This design was run with a modified .lib file in place of the original IHP SG13G2 PDK's. Gate delays, capacitances and power were changed (see the excerpt below), so these are not the results of the original IHP SG13G2. The PDK's .lef, .gds and wire RC files are unchanged.

===== src/rtl/fetch_pkg.sv =====
// rtl/fetch_pkg.sv - shared state encoding and field widths for the fetch stage
package fetch_pkg;

    localparam int INSTR_W    = 32;
    localparam int JUMP_IDX_W = 26;

    localparam logic [5:0] HALT_OPCODE_DEFAULT = 6'b111111;

    typedef enum logic [1:0] {
        ST_BOOT  = 2'd0,
        ST_RUN   = 2'd1,
        ST_HALT  = 2'd2,
        ST_FAULT = 2'd3
    } fetch_state_t;

endpackage


===== src/rtl/next_pc_calc.sv =====
// rtl/next_pc_calc.sv - combinational next-PC selection (jump, branch, sequential) and range check
module next_pc_calc
    import fetch_pkg::*;
#(
    parameter int ROM_BYTES = 256
) (
    input  logic [INSTR_W-1:0]    pc,
    input  logic                  branch_taken,
    input  logic [INSTR_W-1:0]    branch_offset,
    input  logic                  jump_taken,
    input  logic [JUMP_IDX_W-1:0] jump_target,
    output logic [INSTR_W-1:0]    pc_plus4,
    output logic [INSTR_W-1:0]    next_pc,
    output logic                  out_of_range
);

    localparam logic [INSTR_W-1:0] LAST_ADDR = INSTR_W'(ROM_BYTES - 4);

    assign pc_plus4 = pc + 32'd4;

    // Jump beats branch; all sums wrap modulo 2^32, so a negative wrap lands high and faults.
    always_comb begin
        next_pc = pc_plus4;
        if (jump_taken) begin
            next_pc = {pc_plus4[31:28], jump_target, 2'b00};
        end else if (branch_taken) begin
            next_pc = pc_plus4 + (branch_offset << 2);
        end
    end

    assign out_of_range = (next_pc > LAST_ADDR);

endmodule


===== src/rtl/pc_fetch_unit.sv =====
// rtl/pc_fetch_unit.sv - PC register and fetch FSM; RETIRE_COUNT_EN adds the instr_count retire counter
module pc_fetch_unit
    import fetch_pkg::*;
#(
    parameter logic [31:0] RESET_PC    = 32'h0000_0000,
    parameter int          ROM_BYTES   = 256,
    parameter logic [5:0]  HALT_OPCODE = HALT_OPCODE_DEFAULT
) (
    input  logic                  clk,
    input  logic                  rst,
    output logic [INSTR_W-1:0]    rom_address,
    output logic                  rom_read_enable,
    input  logic [INSTR_W-1:0]    rom_read_data,
    input  logic                  stall,
    input  logic                  branch_taken,
    input  logic [INSTR_W-1:0]    branch_offset,
    input  logic                  jump_taken,
    input  logic [JUMP_IDX_W-1:0] jump_target,
    output logic [INSTR_W-1:0]    pc_out,
    output logic [INSTR_W-1:0]    pc_plus4,
    output logic [INSTR_W-1:0]    instr_out,
    output logic                  halted,
    output logic                  fault
`ifdef RETIRE_COUNT_EN
    ,
    output logic [31:0]           instr_count
`endif
);

    fetch_state_t       state, state_next;
    logic [INSTR_W-1:0] pc, pc_next;
    logic [INSTR_W-1:0] calc_next_pc;
    logic               calc_out_of_range;
    logic               is_halt_op;

    next_pc_calc #(
        .ROM_BYTES(ROM_BYTES)
    ) u_next_pc_calc (
        .pc           (pc),
        .branch_taken (branch_taken),
        .branch_offset(branch_offset),
        .jump_taken   (jump_taken),
        .jump_target  (jump_target),
        .pc_plus4     (pc_plus4),
        .next_pc      (calc_next_pc),
        .out_of_range (calc_out_of_range)
    );

    assign is_halt_op = (rom_read_data[31:26] == HALT_OPCODE);

    always_ff @(posedge clk or posedge rst) begin
        if (rst) begin
            state <= ST_BOOT;
            pc    <= RESET_PC;
        end else begin
            state <= state_next;
            pc    <= pc_next;
        end
    end

    // A halting or faulting fetch leaves the PC on the offending instruction's address.
    always_comb begin
        state_next = state;
        pc_next    = pc;
        case (state)
            ST_BOOT: state_next = ST_RUN;
            ST_RUN: begin
                if (!stall) begin
                    if (is_halt_op) begin
                        state_next = ST_HALT;
                    end else if (calc_out_of_range) begin
                        state_next = ST_FAULT;
                    end else begin
                        pc_next = calc_next_pc;
                    end
                end
            end
            default: state_next = state;
        endcase
    end

    assign pc_out          = pc;
    assign rom_address     = pc;
    assign rom_read_enable = (state == ST_RUN);
    assign instr_out       = (state == ST_RUN) ? rom_read_data : '0;
    assign halted          = (state == ST_HALT);
    assign fault           = (state == ST_FAULT);

`ifdef RETIRE_COUNT_EN
    logic        retire;
    logic [31:0] retire_count;

    // Faulting instructions retire; the halt instruction does not.
    assign retire = (state == ST_RUN) && !stall && !is_halt_op;

    always_ff @(posedge clk or posedge rst) begin
        if (rst) begin
            retire_count <= 32'd0;
        end else if (retire) begin
            retire_count <= retire_count + 32'd1;
        end
    end

    assign instr_count = retire_count;
`endif

endmodule

===== config.mk =====
export PLATFORM = ihp-sg13g2
export DESIGN_NAME = pc_fetch_unit
export DESIGN_NICKNAME = d
export VERILOG_FILES = /design/src/rtl/fetch_pkg.sv /design/src/rtl/next_pc_calc.sv /design/src/rtl/pc_fetch_unit.sv
export SDC_FILE = /design/constraint.sdc
export NUM_CORES = 1
export LEC_CHECK = 0
export BUFFER_PORTS_ARGS = -buffer_cell sg13g2_buf_2
export CAP_MARGIN = 20
export CORE_ASPECT_RATIO = 1.5
export CORE_MARGIN = 18
export CORE_UTILIZATION = 55
export CTS_CLUSTER_DIAMETER = 150
export CTS_CLUSTER_SIZE = 4
export DETAILED_ROUTE_END_ITERATION = 6
export GPL_TIMING_DRIVEN = 0
export LIB_FILES = /design/modified/sg13g2_stdcell_typ_1p20V_25C.lib
export PLACE_DENSITY = 0.82
export RECOVER_POWER = 25
export SYNTH_ARGS = -nofsm -noshare
export SYNTH_HDL_FRONTEND = slang
export SYNTH_SLANG_ARGS = --single-unit

===== constraint.sdc =====
create_clock -name clk -period 5.49 [get_ports clk]
set_input_delay 0.8235 -clock clk [delete_from_list [all_inputs] [get_ports clk]]
set_output_delay 0.8235 -clock clk [all_outputs]
set_load 0.01 [all_outputs]

===== ihp-sg13g2_excerpts/config.mk =====
# From ihp-sg13g2/config.mk (excerpt)
# The design's config.mk overrides what is set with ?=.
export DONT_USE_CELLS += \
sg13g2_lgcp_1 \
sg13g2_sighold \
sg13g2_slgcp_1 \
sg13g2_dfrbp_2
export IO_PLACER_V ?= Metal2
export IO_PLACER_H ?= Metal3
export CORE_MARGIN ?= 17.5
export PLACE_DENSITY ?= 0.65
export MIN_ROUTING_LAYER    ?= Metal2
export MAX_ROUTING_LAYER    ?= Metal5

===== ihp-sg13g2_excerpts/tech.lef =====
# From ihp-sg13g2/lef/sg13g2_tech.lef (excerpt)
LAYER Metal1
  TYPE ROUTING ;
  DIRECTION HORIZONTAL ;
  PITCH 0.42 ;
  WIDTH 0.16 ;
END Metal1
LAYER Metal2
  TYPE ROUTING ;
  DIRECTION VERTICAL ;
  PITCH 0.48 ;
  WIDTH 0.20 ;
END Metal2
LAYER Metal3
  TYPE ROUTING ;
  DIRECTION HORIZONTAL ;
  PITCH 0.42 ;
  WIDTH 0.20 ;
END Metal3
LAYER Metal4
  TYPE ROUTING ;
  DIRECTION VERTICAL ;
  PITCH 0.48 ;
  WIDTH 0.20 ;
END Metal4
LAYER Metal5
  TYPE ROUTING ;
  DIRECTION HORIZONTAL ;
  PITCH 0.42 ;
  WIDTH 0.20 ;
END Metal5
# From ihp-sg13g2/lef/sg13g2_stdcell.lef (excerpt)
SITE CoreSite
  CLASS CORE ;
  SIZE 0.48 BY 3.78 ;
END CoreSite

===== ihp-sg13g2_excerpts/setRC.tcl =====
# From ihp-sg13g2/setRC.tcl (excerpt)
# Resistance in kohm and capacitance in pF, per um of wire. Final timing uses extracted values instead.
set_layer_rc -layer Metal2 -resistance 2.53519E-03 -capacitance 1.69121E-04
set_layer_rc -layer Metal3 -resistance 1.54329E-03 -capacitance 1.82832E-04
set_layer_rc -layer Metal4 -resistance 6.31424E-04 -capacitance 1.66454E-04
set_layer_rc -layer Metal5 -resistance 6.84051E-04 -capacitance 8.57431E-05
set_wire_rc -signal -resistance 2.07259E-03 -capacitance 1.73072E-04
set_wire_rc -clock -resistance 2.48603E-03 -capacitance 1.44812E-04

===== ihp-sg13g2_excerpts/modified/cells.lib =====
/* modified .lib: these are not the original PDK's values */
/* Excerpt of the modified library that the flow read. Cells: for some kinds of gate, the type with
   the most total area after synthesis of run 1. It also covers part of the worst setup path after
   synthesis of run 1. Some of that path's arcs have their delay table, with only the index points
   near the path's slews and loads. Of an arc's conditions, only those that set its delay on the
   path are kept. The other tables are samples, cut to their first index points. Everything else is
   left out. */
/* /design/modified/sg13g2_stdcell_typ_1p20V_25C.lib (modified) */
library (sg13g2_stdcell_typ_1p20V_25C) {
  delay_model : table_lookup;
  capacitive_load_unit (1,pf);
  leakage_power_unit : "1pW";
  time_unit : "1ns";
  voltage_unit : "1V";
  nom_voltage : 1.2;
  power_lut_template (POWER_7x7ds1) {
    variable_1 : input_transition_time;
    variable_2 : total_output_net_capacitance;
  }
  lu_table_template (TIMING_DELAY_7x7ds1) {
    variable_1 : input_net_transition;
    variable_2 : total_output_net_capacitance;
  }
  power_lut_template (passive_POWER_7x1ds1) {
    variable_1 : input_transition_time;
  }
  cell (sg13g2_a21oi_1) {
    area : 9.072;
    cell_leakage_power : 124.78;
    pin (Y) {
      direction : "output";
      function : "!((A1*A2)+B1)";
    }
    pin (A1) {
      direction : "input";
      capacitance : 0.00265225;
      rise_capacitance : 0.00262761;
      fall_capacitance : 0.00267689;
    }
    pin (A2) {
      direction : "input";
      capacitance : 0.00268355;
      rise_capacitance : 0.00272432;
      fall_capacitance : 0.00264278;
    }
    pin (B1) {
      direction : "input";
      capacitance : 0.0025329;
      rise_capacitance : 0.00259494;
      fall_capacitance : 0.00247086;
    }
  }
  cell (sg13g2_a221oi_1) {
    area : 14.5152;
    pin (Y) {
      direction : "output";
      function : "!((A1*A2)+(B1*B2)+C1)";
      timing () {
        related_pin : "C1";
        timing_sense : negative_unate;
        timing_type : combinational;
        when : "(!A1 * !A2 * B1 * !B2)";
        cell_fall (TIMING_DELAY_7x7ds1) {
          index_1 ("0.0186, 0.0966, 0.174");
          index_2 ("0.001, 0.0234, 0.039");
          values ( \
            "0.0329676, 0.100423, 0.145837", \
            "0.0658225, 0.161447, 0.210499", \
            "0.083569, 0.207435, 0.26478" \
          );
        }
      }
    }
    pin (A1) {
      direction : "input";
      capacitance : 0.00261056;
      rise_capacitance : 0.0025883;
      fall_capacitance : 0.00263283;
    }
    pin (A2) {
      direction : "input";
      capacitance : 0.00264217;
      rise_capacitance : 0.00268467;
      fall_capacitance : 0.00259969;
    }
    pin (B1) {
      direction : "input";
      capacitance : 0.00257359;
      rise_capacitance : 0.00256626;
      fall_capacitance : 0.00258091;
    }
    pin (B2) {
      direction : "input";
      capacitance : 0.00265812;
      rise_capacitance : 0.00271502;
      fall_capacitance : 0.00260123;
    }
    pin (C1) {
      direction : "input";
      capacitance : 0.00251319;
      rise_capacitance : 0.00258137;
      fall_capacitance : 0.00244502;
    }
  }
  cell (sg13g2_and2_1) {
    area : 9.072;
    cell_leakage_power : 181.645;
    pin (X) {
      direction : "output";
      function : "(A*B)";
    }
    pin (A) {
      direction : "input";
      capacitance : 0.00305107;
      rise_capacitance : 0.00305324;
      fall_capacitance : 0.00304889;
    }
    pin (B) {
      direction : "input";
      capacitance : 0.00304334;
      rise_capacitance : 0.0031074;
      fall_capacitance : 0.00297929;
    }
  }
  cell (sg13g2_and3_1) {
    area : 12.7008;
    pin (X) {
      direction : "output";
      function : "(A*B*C)";
      timing () {
        related_pin : "B";
        timing_sense : positive_unate;
        timing_type : combinational;
        cell_rise (TIMING_DELAY_7x7ds1) {
          index_1 ("0.0186, 0.0966");
          index_2 ("0.001, 0.0234");
          values ( \
            "0.149648, 0.263604", \
            "0.195969, 0.311013" \
          );
        }
      }
    }
    pin (A) {
      direction : "input";
      capacitance : 0.00304286;
      rise_capacitance : 0.00303432;
      fall_capacitance : 0.0030514;
    }
    pin (B) {
      direction : "input";
      capacitance : 0.00301729;
      rise_capacitance : 0.00306784;
      fall_capacitance : 0.00296675;
    }
    pin (C) {
      direction : "input";
      capacitance : 0.00302698;
      rise_capacitance : 0.00309193;
      fall_capacitance : 0.00296202;
    }
  }
  cell (sg13g2_buf_1) {
    area : 7.2576;
    cell_leakage_power : 130.174;
    pin (X) {
      direction : "output";
      function : "A";
    }
    pin (A) {
      direction : "input";
      capacitance : 0.0026029;
      rise_capacitance : 0.00263664;
      fall_capacitance : 0.00256916;
    }
  }
  cell (sg13g2_buf_8) {
    area : 23.5872;
    pin (X) {
      direction : "output";
      function : "A";
      timing () {
        related_pin : "A";
        timing_sense : positive_unate;
        timing_type : combinational;
        cell_rise (TIMING_DELAY_7x7ds1) {
          index_1 ("0.0186, 0.0966, 0.174");
          index_2 ("0.001, 0.1872, 0.312");
          values ( \
            "0.0676032, 0.15574, 0.208819", \
            "0.113351, 0.202911, 0.25581", \
            "0.143114, 0.23505, 0.287835" \
          );
        }
      }
    }
    pin (A) {
      direction : "input";
      capacitance : 0.00985065;
      rise_capacitance : 0.0100152;
      fall_capacitance : 0.00968613;
    }
  }
  cell (sg13g2_dfrbpq_1) {
    area : 48.9888;
    cell_leakage_power : 541.147;
    pin (Q) {
      direction : "output";
      function : "IQ";
      timing () {
        related_pin : "CLK";
        timing_sense : non_unate;
        timing_type : rising_edge;
        cell_rise (TIMING_DELAY_7x7ds1) {
          index_1 ("0.0186, 0.0966, 0.174");
          index_2 ("0.001, 0.0234");
          values ( \
            "0.15006, 0.212694", \
            "0.186128, 0.249314", \
            "0.21077, 0.27384" \
          );
        }
      }
    }
    pin (CLK) {
      direction : "input";
      capacitance : 0.00318513;
      rise_capacitance : 0.00341475;
      fall_capacitance : 0.00291724;
      internal_power () {
        rise_power (passive_POWER_7x1ds1) {
          index_1 ("0.0186, 0.0966, 0.174");
          values ( \
            "0.00784323, 0.00756895, 0.0075877" \
          );
        }
      }
    }
    pin (D) {
      direction : "input";
      capacitance : 0.00163256;
      rise_capacitance : 0.00162096;
      fall_capacitance : 0.00164418;
    }
    pin (RESET_B) {
      direction : "input";
      capacitance : 0.00584966;
      rise_capacitance : 0.00586108;
      fall_capacitance : 0.00584014;
    }
    ff (IQ,IQN) {
      clear : "RESET_B'";
      clocked_on : "CLK";
      next_state : "D";
    }
  }
  cell (sg13g2_inv_1) {
    area : 5.4432;
    cell_leakage_power : 70.5636;
    pin (Y) {
      direction : "output";
      function : "!(A)";
      timing () {
        related_pin : "A";
        timing_sense : negative_unate;
        timing_type : combinational;
        cell_rise (TIMING_DELAY_7x7ds1) {
          index_1 ("0.0186, 0.0966");
          index_2 ("0.001, 0.0234, 0.039");
          values ( \
            "0.0351656, 0.145174, 0.219114", \
            "0.0681151, 0.217818, 0.294705" \
          );
        }
      }
    }
    pin (A) {
      direction : "input";
      capacitance : 0.00332624;
      rise_capacitance : 0.00338627;
      fall_capacitance : 0.00326622;
    }
  }
  cell (sg13g2_mux2_1) {
    area : 18.144;
    cell_leakage_power : 411.386;
    pin (X) {
      direction : "output";
      function : "(!S*A0)+(S*A1)";
      timing () {
        related_pin : "A0";
        timing_sense : positive_unate;
        timing_type : combinational;
        cell_rise (TIMING_DELAY_7x7ds1) {
          index_1 ("0.0186, 0.0966, 0.174");
          index_2 ("0.001, 0.0234, 0.039");
          values ( \
            "0.099536, 0.188509, 0.244435", \
            "0.144279, 0.233672, 0.289719", \
            "0.174726, 0.265244, 0.321472" \
          );
        }
      }
    }
    pin (A0) {
      direction : "input";
      capacitance : 0.00297519;
      rise_capacitance : 0.00302062;
      fall_capacitance : 0.00292975;
    }
    pin (A1) {
      direction : "input";
      capacitance : 0.00308653;
      rise_capacitance : 0.00313178;
      fall_capacitance : 0.00304128;
    }
    pin (S) {
      direction : "input";
      capacitance : 0.00540383;
      rise_capacitance : 0.00545335;
      fall_capacitance : 0.00535431;
    }
  }
  cell (sg13g2_nand2_1) {
    area : 7.2576;
    cell_leakage_power : 115.369;
    pin (Y) {
      direction : "output";
      function : "!(A*B)";
    }
    pin (A) {
      direction : "input";
      capacitance : 0.00253962;
      rise_capacitance : 0.00257632;
      fall_capacitance : 0.00250291;
    }
    pin (B) {
      direction : "input";
      capacitance : 0.00262075;
      rise_capacitance : 0.00272451;
      fall_capacitance : 0.00251698;
    }
  }
  cell (sg13g2_nand4_1) {
    area : 10.8864;
    pin (Y) {
      direction : "output";
      function : "!(A*B*C*D)";
      timing () {
        related_pin : "C";
        timing_sense : negative_unate;
        timing_type : combinational;
        cell_fall (TIMING_DELAY_7x7ds1) {
          index_1 ("0.174, 0.3294");
          index_2 ("0.001, 0.0234");
          values ( \
            "0.169413, 0.432175", \
            "0.205947, 0.496788" \
          );
        }
      }
    }
    pin (A) {
      direction : "input";
      capacitance : 0.00252651;
      rise_capacitance : 0.00255417;
      fall_capacitance : 0.00249883;
    }
    pin (B) {
      direction : "input";
      capacitance : 0.0026491;
      rise_capacitance : 0.00273414;
      fall_capacitance : 0.00256405;
    }
    pin (C) {
      direction : "input";
      capacitance : 0.00266558;
      rise_capacitance : 0.00276181;
      fall_capacitance : 0.00256935;
    }
    pin (D) {
      direction : "input";
      capacitance : 0.00263942;
      rise_capacitance : 0.00274672;
      fall_capacitance : 0.00253213;
    }
  }
  cell (sg13g2_nor2_1) {
    area : 7.2576;
    cell_leakage_power : 101.996;
    pin (Y) {
      direction : "output";
      function : "!(A+B)";
    }
    pin (A) {
      direction : "input";
      capacitance : 0.00310149;
      rise_capacitance : 0.00307242;
      fall_capacitance : 0.00313056;
    }
    pin (B) {
      direction : "input";
      capacitance : 0.00297744;
      rise_capacitance : 0.00305263;
      fall_capacitance : 0.00290225;
    }
  }
  cell (sg13g2_nor4_1) {
    area : 10.8864;
    pin (Y) {
      direction : "output";
      function : "!(A+B+C+D)";
      timing () {
        related_pin : "C";
        timing_sense : negative_unate;
        timing_type : combinational;
        cell_rise (TIMING_DELAY_7x7ds1) {
          index_1 ("0.0966, 0.174");
          index_2 ("0.001, 0.0234, 0.039");
          values ( \
            "0.109409, 0.351348, 0.516901", \
            "0.124692, 0.373381, 0.539062" \
          );
        }
      }
    }
    pin (A) {
      direction : "input";
      capacitance : 0.00304648;
      rise_capacitance : 0.00301145;
      fall_capacitance : 0.00308151;
    }
    pin (B) {
      direction : "input";
      capacitance : 0.00306306;
      rise_capacitance : 0.00305375;
      fall_capacitance : 0.00307236;
    }
    pin (C) {
      direction : "input";
      capacitance : 0.00303178;
      rise_capacitance : 0.00304589;
      fall_capacitance : 0.00301765;
    }
    pin (D) {
      direction : "input";
      capacitance : 0.00288924;
      rise_capacitance : 0.00298295;
      fall_capacitance : 0.00279554;
    }
  }
  cell (sg13g2_o21ai_1) {
    area : 9.072;
    cell_leakage_power : 154.501;
    pin (Y) {
      direction : "output";
      function : "!((A1+A2)*B1)";
      timing () {
        related_pin : "B1";
        timing_sense : negative_unate;
        timing_type : combinational;
        when : "(!A1 * A2)";
        cell_fall (TIMING_DELAY_7x7ds1) {
          index_1 ("0.0186, 0.0966, 0.174");
          index_2 ("0.001, 0.0234, 0.039");
          values ( \
            "0.0393869, 0.161793, 0.244694", \
            "0.0662011, 0.212727, 0.296875", \
            "0.0804399, 0.256269, 0.346125" \
          );
        }
      }
      internal_power () {
        related_pin : "B1";
        rise_power (POWER_7x7ds1) {
          index_1 ("0.0186, 0.0966, 0.174");
          index_2 ("0.001, 0.0234, 0.039");
          values ( \
            "0.00119104, 0.00155222, 0.00154686", \
            "0.00108318, 0.00138622, 0.00141363", \
            "0.00118746, 0.00128449, 0.00138039" \
          );
        }
      }
    }
    pin (A1) {
      direction : "input";
      capacitance : 0.00279839;
      rise_capacitance : 0.00287527;
      fall_capacitance : 0.0027215;
    }
    pin (A2) {
      direction : "input";
      capacitance : 0.0027727;
      rise_capacitance : 0.00292786;
      fall_capacitance : 0.00261754;
    }
    pin (B1) {
      direction : "input";
      capacitance : 0.00266399;
      rise_capacitance : 0.00273868;
      fall_capacitance : 0.0025893;
    }
  }
  cell (sg13g2_or2_1) {
    area : 9.072;
    cell_leakage_power : 176.938;
    pin (X) {
      direction : "output";
      function : "(A+B)";
      timing () {
        related_pin : "A";
        timing_sense : positive_unate;
        timing_type : combinational;
        cell_rise (TIMING_DELAY_7x7ds1) {
          index_1 ("0.0186, 0.0966, 0.174");
          index_2 ("0.001, 0.0234");
          values ( \
            "0.0535484, 0.116224", \
            "0.0888539, 0.152027", \
            "0.111622, 0.175621" \
          );
        }
      }
    }
    pin (A) {
      direction : "input";
      capacitance : 0.00269094;
      rise_capacitance : 0.00268064;
      fall_capacitance : 0.00270123;
    }
    pin (B) {
      direction : "input";
      capacitance : 0.00250386;
      rise_capacitance : 0.00256037;
      fall_capacitance : 0.00244734;
    }
  }
  cell (sg13g2_xnor2_1) {
    area : 14.5152;
    cell_leakage_power : 303.837;
    pin (Y) {
      direction : "output";
      function : "!(A^B)";
      timing () {
        related_pin : "A";
        timing_sense : non_unate;
        timing_type : combinational;
        cell_rise (TIMING_DELAY_7x7ds1) {
          index_1 ("0.0186, 0.0966");
          index_2 ("0.001, 0.0234, 0.039");
          values ( \
            "0.0886656, 0.303856, 0.450446", \
            "0.133559, 0.35629, 0.503473" \
          );
        }
      }
      internal_power () {
        related_pin : "B";
        rise_power (POWER_7x7ds1) {
          index_1 ("0.0186, 0.0966, 0.174");
          index_2 ("0.001, 0.0234, 0.039");
          values ( \
            "0.00517053, 0.00514904, 0.00503173", \
            "0.00495136, 0.00505383, 0.00502893", \
            "0.00495498, 0.00506289, 0.00502715" \
          );
        }
      }
    }
    pin (A) {
      direction : "input";
      capacitance : 0.00511583;
      rise_capacitance : 0.00514603;
      fall_capacitance : 0.00508563;
    }
    pin (B) {
      direction : "input";
      capacitance : 0.00463036;
      rise_capacitance : 0.00464975;
      fall_capacitance : 0.00461098;
    }
  }
}

Results with the modified .lib:
# Cells and area after synthesis of run 1, for the excerpt's cell types
[synth_cell_usage]
columns = ["cell", "count", "total_area_um2"]
rows = [
  ["dfrbpq_1", 34, 1665.6],
  ["xnor2_1", 64, 929.0],
  ["o21ai_1", 82, 743.9],
  ["and2_1", 78, 707.6],
  ["buf_1", 90, 653.2],
  ["nor2_1", 76, 551.6],
  ["nand2_1", 65, 471.7],
  ["a21oi_1", 51, 462.7],
  ["nand4_1", 40, 435.5],
  ["a221oi_1", 27, 391.9],
  ["mux2_1", 17, 308.4],
  ["inv_1", 47, 255.8],
  ["nor4_1", 21, 228.6],
  ["buf_8", 9, 212.3],
  ["or2_1", 20, 181.4],
  ["and3_1", 10, 127.0],
  ["other types (20)", 242, 2622.7],
  ["all cells", 973, 10949.0],
]

# Slew, load and delay along the worst setup path after synthesis of run 1
# No wires, ideal clock.
[synth_launch]
kind = "input -> register"
port_arrival_ns = 0.8235
[synth_arcs]
columns = ["cell", "arc", "edge_in_out", "input_transition_ns", "fanout", "load_cap_pF", "arc_delay_ns"]
rows = [
  ["buf_8", "A->X", "rise->rise", 0.0000, 8, 0.0231, 0.0671],
  ["o21ai_1", "B1->Y", "rise->fall", 0.0292, 3, 0.0084, 0.0849],
  ["a221oi_1", "A1->Y", "fall->rise", 0.0902, 1, 0.0027, 0.1946],
  ["o21ai_1", "B1->Y", "rise->fall", 0.1370, 1, 0.0041, 0.0959],
  ["buf_4", "A->X", "fall->fall", 0.0731, 5, 0.0151, 0.1191],
  ["a221oi_1", "A1->Y", "fall->rise", 0.0344, 1, 0.0031, 0.1717],
  ["buf_2", "A->X", "rise->rise", 0.1450, 4, 0.0127, 0.1538],
  ["a221oi_1", "A2->Y", "rise->fall", 0.0516, 1, 0.0041, 0.1090],
  ["buf_4", "A->X", "fall->fall", 0.0964, 6, 0.0183, 0.1354],
  ["a221oi_1", "A2->Y", "fall->rise", 0.0380, 4, 0.0113, 0.2858],
  ["a221oi_1", "B1->Y", "rise->fall", 0.2755, 1, 0.0030, 0.1679],
  ["buf_2", "A->X", "fall->fall", 0.1359, 5, 0.0133, 0.1532],
  ["[... 2 more ...]", "--", "--", "--", "--", "--", "--"],
  ["nand3_1", "A->Y", "fall->rise", 0.0311, 1, 0.0044, 0.0547],
  ["buf_4", "A->X", "rise->rise", 0.0814, 6, 0.0168, 0.1421],
  ["and3_1", "B->X", "rise->rise", 0.0442, 1, 0.0044, 0.1824],
  ["buf_4", "A->X", "rise->rise", 0.0575, 5, 0.0162, 0.1261],
  ["a221oi_1", "C1->Y", "rise->fall", 0.0424, 2, 0.0061, 0.0604],
  ["nor4_1", "C->Y", "fall->rise", 0.1399, 1, 0.0031, 0.1407],
  ["nor3_1", "B->Y", "rise->fall", 0.1128, 1, 0.0026, 0.0577],
  ["a221oi_1", "A1->Y", "fall->rise", 0.0352, 2, 0.0055, 0.2006],
  ["nand4_1", "C->Y", "rise->fall", 0.1854, 1, 0.0041, 0.2085],
  ["buf_4", "A->X", "fall->fall", 0.1372, 8, 0.0419, 0.1719],
  ["buf_8", "A->X", "fall->fall", 0.0600, 10, 0.0291, 0.1122],
  ["a221oi_1", "A2->Y", "fall->rise", 0.0336, 1, 0.0016, 0.1703],
]
[synth_path_end]
t_arrival_ns = 4.4325
required_time_ns = 5.3457
setup_slack_ns = 0.9132

Results with the modified .lib:
==> impl_summary.md, run 1 <==
Placed design
The placement-stage worst setup slack is -102.6 ps. The number of port buffers is 210. At the end of routability-driven placement, the weighted congestion stood at 0.6403. Detailed placement ended at an HPWL of 26.41 mm. In this run the cell area measured after placement is 13300 µm².

Setup path
The sort of element at the end of the critical path is a register. The required time of the critical path is 5570 ps. The maximum fanout count along the critical path is 8. In this run the register-to-register setup slack is 360 ps.

For this design, the slowest cell found on the critical path is sg13g2_and4_1. The arrival time of data at the critical path endpoint is 5210 ps. The launching element type of the critical path is a register. The startpoint identified for the worst register-to-register timing path is pc_out[4]. Counting cells, the worst reg-to-reg path comes to 29. The maximum single-stage delay on the critical path is 330 ps. In this run the critical register-to-register path is captured at pc_out[2].

The critical path in this run is classified as reg2reg. The cell seen most often among critical-path stages is sg13g2_buf_4.

Job
Max-cap violations in this run came to 0.

CTS
Clock tree synthesis selected as its root buffer the cell sg13g2_buf_8. The clock tree synthesis step divided the H-tree into 3 levels. The worst-case clock buffer depth is 2.

CTS saw 34 sinks. The quantity of hold-fixing buffers added after cts is 0. The insertion delay to the later sink of the worst-skew pair is 230 ps. In this run, CTS created clock tree buffers numbering 9. The TritonCTS clock tree is done. Clock-pin slew was measured on the worst setup and hold paths at 40 ps.

Routing
The detailed-route via count is 7888. Dividing the detail-routed wire length by the instance count gives 24.86 µm. Before antenna repair, the detailed router went through 4 iterations.

Using the TritonRoute via totals, the vias-per-cell ratio works out to 6.216. The wire length after detailed routing is 31.55 mm. In this run the remaining antenna-violating nets after routing total 0. The detailed router finished its first iteration with 602 violations. In the routed design, unresolved DRC markers number 0.

Status
The flow ran to the end, and the final reports show no timing, DRC or antenna violations.

Hold path
The critical hold path startpoint is pc_out[1]. The worst hold path terminates at pc_out[1]. In this run the worst hold path is classified as reg2reg. The hold-critical path depth is 1.

Timing
The number of hold-slack violations in the final timing report was 0. Of the available clock period, the critical path in the final layout requires 0.9342. For the pin with the worst max-slew slack, the measured transition is 600.7 ps. The worst pin sits at a relative slew slack of 0.7604. The count of final max-slew check failures is 0. The worst setup skew after layout is 4.851 ps.

The worst setup slack after layout is 361.3 ps. Based on the critical path, the design can be clocked at up to 195.0 MHz. The number of max-fanout violations in the final report is 0. Setup repair after global routing left no endpoint under its margin.

The worst path needs 5129 ps of the cycle, external delays included. The final setup violation count is 0.

Floorplanning
The design received a total of 0 well taps at floorplan. The floorplan step defined a die boundary enclosing 31570 µm². The core footprint is 19510 µm².

After floorplanning, the core was divided into 45 placement rows. The initial utilization of the core area, before any placement, comes to 0.5611. For this design the top-level I/O count stands at 226. The floorplan step set the die height to 208.8 µm. The horizontal extent of the die is 151.2 µm.

Cells and area
Of the cells placed in the final design, the portion with a size suffix greater than 1 is 0.1836. The number of nets in the final layout is 1360. The area added between synthesis and finish is 23.89%. Summing all flip-flop and latch instances after layout gives 1666 µm². 0 antenna diodes ended up in the layout. The area used by multi-input combinational logic is 7816 µm². Summing all non-filler instances in the final layout gives an area of 13570 µm². The number of fillers in the final layout is 1142.

Global route
The via count of the first global-routing pass is 7250. The initial antenna violation count is 0. The first global-routing pass estimated 48.08 mm of wire.

The all-layer global routing usage is 0.1303. Entering global routing, the biggest net connects 9 pins. The overflow left after global routing is 0.

Pwr
VDD sags by at most 0.001914 V. Summed over all nets, the switching power comes to 0.1819 mW. The share of total power dissipated in combinational logic is 0.249. The switching part of the total power is 0.3208. Power spread over the standard cell area amounts to 41.80 nW/µm². The clock group share of total power is 0.329. Overall power consumption after layout is estimated at 0.5671 mW. The internal power of the cells is 0.3846 mW. The reported leakage power is 572.1 nW. The portion of total power attributed to sequential cells is 0.422.

Synth
Synthesis handed over a netlist of 973 instances. The number of distinct standard cells referenced by the synthesized netlist is 36. Synthesis produced a netlist with a net count of 1068. For this run, the number of Yosys warnings is 1. The share of the Yosys chip area taken by registers is 0.1521.

Summing every instance area after synthesis gives 10950 µm². The number of register bits inferred by synthesis is 34. The mean post-synth cell area is 11.25 µm².
## power groups by stage
| stage | Clock, mW | Sequential, mW | Combinational, mW |
|---|---|---|---|
| floorplan | 0 | 0.243 | 0.0863 |
| global placement | 0 | 0.243 | 0.132 |
| detailed placement | 0 | 0.242 | 0.139 |
| CTS | 0.190 | 0.240 | 0.140 |
| global route | 0.202 | 0.240 | 0.155 |
| finish | 0.186 | 0.240 | 0.141 |
## what timing repair did
| action | 4_1_cts | 5_1_grt |
|---|---|---|
| setup buffers | 3 | 7 |
| pin swaps | 2 | 10 |
| endpoints found under the setup margin | 23 | 29 |
| gates resized for setup | 0 | 9 |
## worst max-delay path, delay by kind of cell (launching register included)
kind                   cells  cell delay, ps
buffers and inverters     12            1820
flip-flops                 1             210
AND/OR/NAND/NOR           12            2160
AO/OA/AOI/OAI              5             770
## cell usage in the layout, fill, tap and decap left out, types with 3 or more instances in the layout
cell,n
sg13g2_a22oi_1,25
sg13g2_nor4_2,4
sg13g2_and3_1,10
sg13g2_xor2_1,16
sg13g2_a21o_1,18
sg13g2_nand2b_1,16
sg13g2_a21oi_1,51
sg13g2_nand2_1,65
sg13g2_a221oi_1,27
sg13g2_nand3_1,51
sg13g2_dfrbpq_1,34
sg13g2_or4_1,3
sg13g2_o21ai_1,82
sg13g2_nor4_1,20
sg13g2_mux2_1,17
sg13g2_buf_4,17
sg13g2_or3_1,7
sg13g2_nand3b_1,7
sg13g2_and2_1,78
sg13g2_or2_1,20
sg13g2_buf_2,184
sg13g2_buf_8,18
sg13g2_nor3_1,38
sg13g2_nor2b_1,18
sg13g2_and4_1,3
sg13g2_nor2_1,76
sg13g2_inv_1,53
sg13g2_xnor2_1,64
sg13g2_buf_1,197
sg13g2_nand4_1,40
## through the flow
stage / cells / TNS, ps / hold slack, ps / util
detailed placement: 1244 / -1114 / 303.7 / 0.6815
global placement: 1183 / 0 / 302.2 / 0.6588
CTS: 1262 / 0 / 314.3 / 0.6952
floorplan: 973 / 0 / 293.8 / -
global route: 1269 / 0 / 330.5 / 0.6952
finish: 1269 / 0 / 312.0 / 0.6952
## synthesized netlist by cell type
cell             number  area, µm²
sg13g2_a21o_1        18      228.6
sg13g2_a21oi_1       51      462.7
sg13g2_a21oi_2        2      29.03
sg13g2_a221oi_1      27      391.9
sg13g2_a22oi_1       25      271.2
sg13g2_and2_1        78      707.6
sg13g2_and3_1        10      127.0
sg13g2_and3_2         2      25.40
sg13g2_and4_1         3      43.55
sg13g2_buf_1         90      653.2
sg13g2_buf_2         11      99.79
sg13g2_buf_4         16      232.2
sg13g2_buf_8          9      212.3
sg13g2_dfrbpq_1      34       1666
sg13g2_inv_1         47      255.8
sg13g2_inv_2          2      14.52
sg13g2_inv_4          1      10.89
sg13g2_mux2_1        17      308.4
sg13g2_nand2_1       65      471.7
sg13g2_nand2_2        1      10.89
sg13g2_nand2b_1      16      145.2
sg13g2_nand3_1       51      462.7
sg13g2_nand3b_1       7      88.91
sg13g2_nand4_1       40      435.5
sg13g2_nor2_1        76      551.6
sg13g2_nor2_2         2      21.77
sg13g2_nor2b_1       18      163.3
sg13g2_nor3_1        38      344.7
sg13g2_nor4_1        21      228.6
sg13g2_nor4_2         3      65.32
sg13g2_o21ai_1       82      743.9
sg13g2_or2_1         20      181.4
sg13g2_or3_1          7      88.91
sg13g2_or4_1          3      43.55
sg13g2_xnor2_1       64      929.0
sg13g2_xor2_1        16      232.2
## state kept, by name (all words and copies together) (netlist names)
register,cells
pc_out,32
state,2
## per-layer routing
layer	global-route usage	vias to the layer above	wire length, µm
Metal1	-	3947	-
Metal2	0.3361	3556	15300
Metal3	0.1946	385	13600
Metal4	0.009019	0	2643
Metal5	0	-	0
## final cells by class
| class | instances | area share |
|---|---|---|
| plain buffers | 126 | 0.08867 |
| clock buffers | 9 | 0.01565 |
| clock inverters | 6 | 0.002407 |
| inverters | 50 | 0.02073 |
| multi-input cells | 763 | 0.5762 |
| flip-flops and latches | 34 | 0.1228 |
| repair buffers | 281 | 0.1736 |
## kinds of logic after synthesis
family,count (synthesis),synth area share
compound gates,205,0.1943
xor+xnor,80,0.1061
flops,34,0.1521
mux,17,0.02817
simple gates,461,0.3843
buf+inv,176,0.1351
## worst max-delay path by stage
| stage | endpoint | slack [ps] | from |
|---|---|---|---|
| 2_1_floorplan | pc_out[2] | 910 | branch_offset[1] |
| 3_3_place_gp | pc_out[2] | 130 | branch_offset[0] |
| 6_report | pc_out[2] | 360 | pc_out[4] |
| 3_5_place_dp | pc_out[2] | -100 | pc_out[4] |
| 4_1_cts | pc_out[2] | 70 | pc_out[4] |
| 5_1_grt | pc_out[2] | 20 | pc_out[4] |
Power figures use the tool's default switching activity.
==> inputs of run 2 (changes only) <==
CORE_UTILIZATION = 54   (was 55)
SYNTH_HIERARCHICAL = 1   (was not set)
Results with the modified .lib:
==> impl_summary.md, run 2 <==
Routing
Detailed routing inserted a total of 7201 vias. The residual DRC count is 0. The initial DRC count is 571. The remaining antenna violation count after routing is 0. For this run, the detailed router's first-pass iteration total came to 5. The wire length after detailed routing is 29.78 mm. In the routed layout, each cell is associated on average with a via count of 6.134. The routed length per placed instance is 25.37 µm.

Synth
The most frequently used cell type in the post-synthesis netlist is sg13g2_buf_1. The synthesis warning total is 4. Synthesis handed over a netlist of 829 instances. The share of synthesized area in the top cell type comes to 0.1685. The synthesized design contains 34 register bits. Counting instances in the post-synthesis netlist gives the leading cell types as 70 x sg13g2_buf_1, 66 x sg13g2_o21ai_1, 63 x sg13g2_and2_1, 62 x sg13g2_nand2_1, 61 x sg13g2_nor2_1. The post-synth design cell area is 9887 µm².

Among all flip-flop cells after synthesis, the most frequent one is sg13g2_dfrbpq_1. In the post-synthesis netlist, the biggest area contributors are sg13g2_dfrbpq_1 17%, sg13g2_xnor2_1 7.3%, sg13g2_mux2_1 7.2%. The number of distinct standard cells referenced by the synthesized netlist is 40. The mean post-synth cell area is 11.93 µm². Of the synthesized area, sequential elements account for 0.1685. The leading area contributor after synthesis is sg13g2_dfrbpq_1. The net count after synthesis is 924.

Cells and area
The leading cell type in the layout, fill and taps excluded is sg13g2_buf_2. After the flow finishes, the layout carries non-filler instances totaling 1174. In the layout the commonest cells are 214 x sg13g2_buf_2, 182 x sg13g2_buf_1, 66 x sg13g2_o21ai_1, 64 x sg13g2_inv_1.

The filler cells instantiated in the layout total 944. Compared with the post-synthesis result, the final layout area differs by 35.14%. The number of nets in the final layout is 1265. The fraction of final layout cells sized beyond drive strength 1 is 0.2470. The final antenna diode count is 0. The flip-flop count of the largest register, all copies and words added is 32.

Global route
The all-layer global routing usage is 0.1282. The pin count of the biggest net entering global routing is 9. The via count of the first global-routing pass is 6345. The total overflow left after global routing is 0.

The initial antenna violation count came to 0. The first global-routing pass estimated 43.68 mm of wire.

Setup path
The start-to-end type of the worst setup path is in2reg. The launching element type of the critical path is a primary input. The cell type group with the largest total delay on the critical path is simple AND/OR/NAND/NOR gates. The critical path runs through a total of 27 cells. STA classifies the critical path endpoint as a register. The slowest stage cell on the critical path is sg13g2_and4_1.

The maximum single-stage delay on the critical path is 350 ps. The arrival time of data at the critical path endpoint is 5620 ps. The length in cells of the worst reg-to-reg path is 28. Together, buffers and inverters on the worst path number 7. The required time of the critical path is 5600 ps. In this run the worst path has a maximum fanout of 8.

Timing
The final setup violation count is 26. The relative slew slack is 0.8291. Once routing completed, OpenROAD measured the worst setup slack at -21.90 ps. The sum of negative setup slack is -281.3 ps. The final worst-path cycle share is 1.004. The number of hold-slack violations in the final timing report is 0.

The routed design could run at a clock period as short as 5512 ps. On the final layout, the worst hold slack is 338.2 ps. The number of max-fanout violations in the final report is 0.

The achievable clock frequency is 181.4 MHz. For the pin with the worst max-slew slack, the measured transition is 428.5 ps. The worst setup skew after layout is 3.812 ps. The count of final max-slew check failures is 0. Setup repair after global routing could not meet its margin everywhere.

CTS
Clock-pin slew was measured on the worst setup and hold paths at 40 ps. The clock drives 34 sinks. The CTS buffer count is 9. The CTS root buffer is sg13g2_buf_8.

The H-tree level count is 3. Counting along the longest clock path gives a buffer depth of 2. The quantity of hold-fixing buffers added after cts is 0. The insertion delay to the later sink of the worst-skew pair is 220 ps. The TritonCTS clock tree is done.

Pwr
After layout, the design draws a total of 0.5308 mW. The worst-case vdd ir drop is 0.001020 V. Of the total power, the share spent switching nets is 0.2909. Of the total power, the clock network draws 0.323. For this design the total switching power over the nets is 0.1544 mW. The power density over the cells is 39.73 nW/µm². The share of total power dissipated in combinational logic is 0.230.

The share of total power dissipated in sequential elements is 0.447. The reported leakage power is 485.9 nW. The internal power of the cells is 0.3759 mW.

Floorplanning
The number of top-level design ports is 226. The die is 201.7 µm tall. The effective utilization at floorplan is 0.5534. The horizontal extent of the die is 146.5 µm. The floorplan step defined a core boundary enclosing 17870 µm². The tapcell count is 0.

The number of rows in the core area is 43. The area of the die is 29550 µm².

Job
Across the run, the number of max-cap violations was 0.

Placed design
In this run, placement finished with an instance count of 1086. The wire-length estimate of the detail-placed layout is 24.04 mm. Buffers placed on the I/O ports in this run total 213.

At the end of routability-driven placement, the weighted congestion stood at 0.6427.

Status
The flow ran to the end, but the final reports show violations. The final reports fail on setup timing.

Hold path
The worst min-delay path class is reg2reg. The hold-critical path depth is 1.
==> run 2: cell types whose count changed in the layout (fill, tap and decap cells not counted), moves of 11 or more <==
| cell | change |
|---|---|
| sg13g2_nor4_1 | -13 |
| sg13g2_nand3_1 | -17 |
| sg13g2_and2_1 | -18 |
| sg13g2_nor3_1 | -16 |
| sg13g2_o21ai_1 | -16 |
| sg13g2_nor2_1 | -18 |
| sg13g2_nor2b_1 | -13 |
| sg13g2_inv_1 | +11 |
| sg13g2_mux2_1 | +22 |
| sg13g2_buf_1 | -15 |
| sg13g2_buf_2 | +30 |
| sg13g2_a21oi_1 | -11 |
| sg13g2_xnor2_1 | -14 |
==> run 2: stage by stage <==
| step | cell area [µm²] | setup WS, ps | utilization |
|---|---|---|---|
| finish | 13360 | -21.90 | 0.7478 |
| CTS | 12670 | 1.818 | 0.7094 |
| floorplan | 9887 | 412.9 | - |
| detailed placement | 12140 | -788.4 | 0.6794 |
| global route | 13360 | -276.7 | 0.7478 |
| global placement | 11820 | -184.8 | 0.6615 |
==> run 2: final timing paths <==
kind	start	endpoint	slack, ps
setup reg to reg	pc_out[7]	pc_out[20]	20
setup / recovery	branch_offset[9]	pc_out[20]	-20
max in group asynchronous	rst	pc_out[8]	3880
hold reg to reg	state[1]	state[1]	340
min in group asynchronous	rst	pc_out[30]	1220
hold / removal	state[1]	state[1]	340
==> run 2: what timing repair did <==
item,4_1_cts,5_1_grt
pin swaps,21,51
setup buffers,34,43
resized for setup,15,67
endpoints found under the setup margin,33,33
==> run 2: layout make-up <==
class / count / area (µm²) / area share
inverters: 61 / 337.5 / 0.02526
flip-flops and latches: 34 / 1680 / 0.1257
clock buffers: 9 / 212.3 / 0.01589
multi-input cells: 639 / 6998 / 0.5238
clock inverters: 6 / 32.66 / 0.002444
repair buffers: 331 / 3104 / 0.2323
plain buffers: 94 / 996.1 / 0.07455
==> run 2: logic make-up (layout without fill, tap and decap cells) <==
logic type,count (synthesis),after routing,synth area share
simple gates,365,365,0.3436
compound gates,162,162,0.1692
buf+inv,156,501,0.1318
xor+xnor,68,68,0.09984
mux,44,44,0.08718
flops,34,34,0.1685
==> run 2: metal layers <==
layer | global-route usage | up-vias | wire length, µm | part of all wire
Metal5 | 0 | - | 31 | 0.0010
Metal2 | 0.3520 | 3221 | 15570 | 0.52
Metal3 | 0.1738 | 414 | 11710 | 0.39
Metal4 | 0.009074 | 4 | 2476 | 0.083
Metal1 | - | 3562 | - | -
==> run 2: power by group through the flow <==
stage	logic (mW)	registers [mW]	clock network [mW]
floorplan	0.0667	0.240	0
global placement	0.112	0.240	0
detailed placement	0.118	0.240	0
CTS	0.119	0.237	0.173
global route	0.134	0.237	0.184
finish	0.122	0.237	0.171
==> inputs of run 3 (changes only) <==
CELL_PAD_IN_SITES_DETAIL_PLACEMENT = 2   (was not set)
CELL_PAD_IN_SITES_GLOBAL_PLACEMENT = 2   (was not set)
CORE_UTILIZATION = 30   (was 54)
PLACE_DENSITY = 0.8   (was 0.82)
Results with the modified .lib:
==> impl_summary.md, run 3 (synthesis gave the netlist of run 2 again) <==
Floorplanning
The die boundary height is 258.3 µm. 226 I/O pins were placed. The horizontal extent of the die is 184.2 µm. The effective utilization at floorplan is 0.3050.

The tapcell count is 0. The number of rows in the core area is 58. The total area inside the core boundary comes to 32410 µm². The die covers 47590 µm².

Cells and area
The multi-input combinational cells in the finished layout cover a total of 7009 µm². The number of non-filler instances in the completed layout is 1204. The cell area after layout is 13780 µm². The leading cell type in the layout, fill and taps excluded is sg13g2_buf_2. Leaving out fill and tap cells, the most frequent cells in the layout are 231 x sg13g2_buf_2, 191 x sg13g2_buf_1, 66 x sg13g2_o21ai_1, 63 x sg13g2_inv_1. The flip-flop count of the largest register, all copies and words added is 32. The number of nets in the final layout is 1295. The number of antenna diodes in the final layout is 0. Relative to the synthesized area, the layout overhead comes to 39.35%. Of the cells placed in the final design, the portion with a size suffix greater than 1 is 0.2600.

The number of fillers in the final layout is 2362. The register area is 1682 µm². The fraction of the core area covered by cells at the end of the flow is 0.4250.

Setup path
Across all register-to-register paths, the minimum setup slack is -180 ps. The worst setup path is captured at a register. The startpoint of the worst-slack reg-to-reg timing path is pc_out[5]. In this design, the largest share of critical-path delay is due to simple AND/OR/NAND/NOR gates. At the worst endpoint, the required time is 5590 ps.

By startpoint and endpoint, the worst setup path is classified as in2reg. The maximum fanout count along the critical path is 8. The most critical setup path has its startpoint at branch_offset[5]. The length in cells of the worst reg-to-reg path is 31. The slowest stage of the critical path is the sg13g2_and4_1 cell. The worst setup path endpoint is pc_out[24]. In this run the critical register-to-register path is captured at pc_out[24]. The maximum single-stage delay on the critical path is 350 ps. The number of buffers and inverters on the critical path is 7. STA classifies the critical path startpoint as a primary input. The critical path runs through a total of 27 cells. The arrival time of data at the critical path endpoint is 5780 ps.

Timing
The worst setup skew after layout is 4.353 ps. The number of max-fanout violations in the final report is 0. The sum of negative setup slack is -4286 ps. On the final layout, the worst hold slack is 348.8 ps.

Timing would allow up to 176.1 MHz. The number of hold-slack violations in the final timing report is 0. The relative slew slack is 0.8140. The count of final max-slew check failures is 0. For the pin with the worst max-slew slack, the measured transition is 466.5 ps.

The final setup violation count is 31. Setup repair after global routing could not meet its margin everywhere. The post-layout minimum cycle time is 5679 ps. Setup slack on the critical path of the routed design comes to -189.4 ps. The final worst-path cycle share is 1.034.

Pwr
The switching part of the total power is 0.3110. The worst-case vdd ir drop is 0.0007620 V. The overall power of the completed layout is 0.5528 mW. The analysis attributes to cell leakage a power of 1683 nW. The clock group share of total power is 0.330. The portion of total power attributed to sequential cells is 0.429. The power dissipated by switching net loads is 0.1719 mW. For this design the ratio of total power to cell area is 40.13 nW/µm². The internal power of the cells totals 0.3792 mW. The share of total power in combinational logic is 0.241.

Placed design
The final weighted congestion in routability-driven placement is 0.4966. Input and output buffers added on the ports amount to 213. In this run the cell area measured after placement is 12140 µm². The detailed-placement wirelength estimate is 30.44 mm.

At the placement stage, the worst setup path has a slack of -1164 ps. The cell count after placement is 1086.

Status
The run finished, with violations left. The checks that failed: setup timing.

Routing
In the routed layout, each cell is associated on average with a via count of 5.978. The detailed-route via count is 7198. For this block, the initial DRC count from the detailed router was 485. The routed length per placed instance is 32.31 µm.

The remaining antenna violation count after routing is 0. The detailed-routing iteration count for the pre-antenna-repair pass is 5. The residual DRC count is 0. The routed design has 38.90 mm of wire.

Global route
Entering global routing, the biggest net connects 9 pins. The via count of the first global-routing pass is 7224. The wire length of the first global-routing pass is 55.62 mm. Summed over all layers, the global routing overflow is 0. The initial antenna violation count was 0.

The all-layer global routing usage is 0.1035.

CTS
The TritonCTS clock tree is done. The CTS root buffer is sg13g2_buf_8. The insertion delay to the later sink of the worst-skew pair is 230 ps. In this run the deepest clock path goes through 2 buffers. After clock tree synthesis, the clock-pin slew on the worst setup and hold paths is 40 ps. Buffers inserted to repair hold after CTS numbered 0.

The total clock sinks is 34. Buffers inserted during clock tree synthesis total 9. The H-tree generated during clock tree synthesis spans 3 levels.

Job
Max-cap violations in this run came to 0.

Hold path
The worst min-delay path class is reg2reg.
==> run 3: cell types whose count changed in the layout (fill, tap and decap cells not counted), sizes merged <==
cell,delta
buf,+30
==> run 3: power by group through the flow <==
stage | clock network (mW) | registers [mW] | logic (mW)
6_report | 0.182 | 0.237 | 0.133
3_5_place_dp | 0 | 0.240 | 0.125
2_1_floorplan | 0 | 0.240 | 0.0667
3_3_place_gp | 0 | 0.241 | 0.118
5_1_grt | 0.194 | 0.237 | 0.147
4_1_cts | 0.182 | 0.237 | 0.128
==> run 3: cell type report <==
cell class	instances	share of cell area
multi-input combinational	639	0.5088
timing repair buffer	363	0.2546
sequential	34	0.1221
buffer	92	0.07217
inverter	61	0.02463
clock buffer	9	0.01541
clock inverter	6	0.002371
==> run 3: worst min-delay path by stage <==
stage	from	end	slack [ps]	cells past startpoint
2_1_floorplan	state[1]	state[1]	300	1
3_3_place_gp	state[1]	state[1]	320	1
3_5_place_dp	state[1]	state[1]	340	1
4_1_cts	state[1]	state[1]	350	1
5_1_grt	state[1]	state[1]	370	1
6_report	state[1]	state[1]	350	1
==> run 3: timing repair <==
action | 4_1_cts | 5_1_grt
endpoints found under the setup margin | 33 | 33
gates resized for setup | 64 | 41
setup buffers | 83 | 32
pin swaps | 39 | 45
==> run 3: routing by layer <==
metal	GRT usage	wire, µm
Metal2	0.2927	22950
Metal3	0.1389	14890
Metal4	0	1027
Metal5	0	26
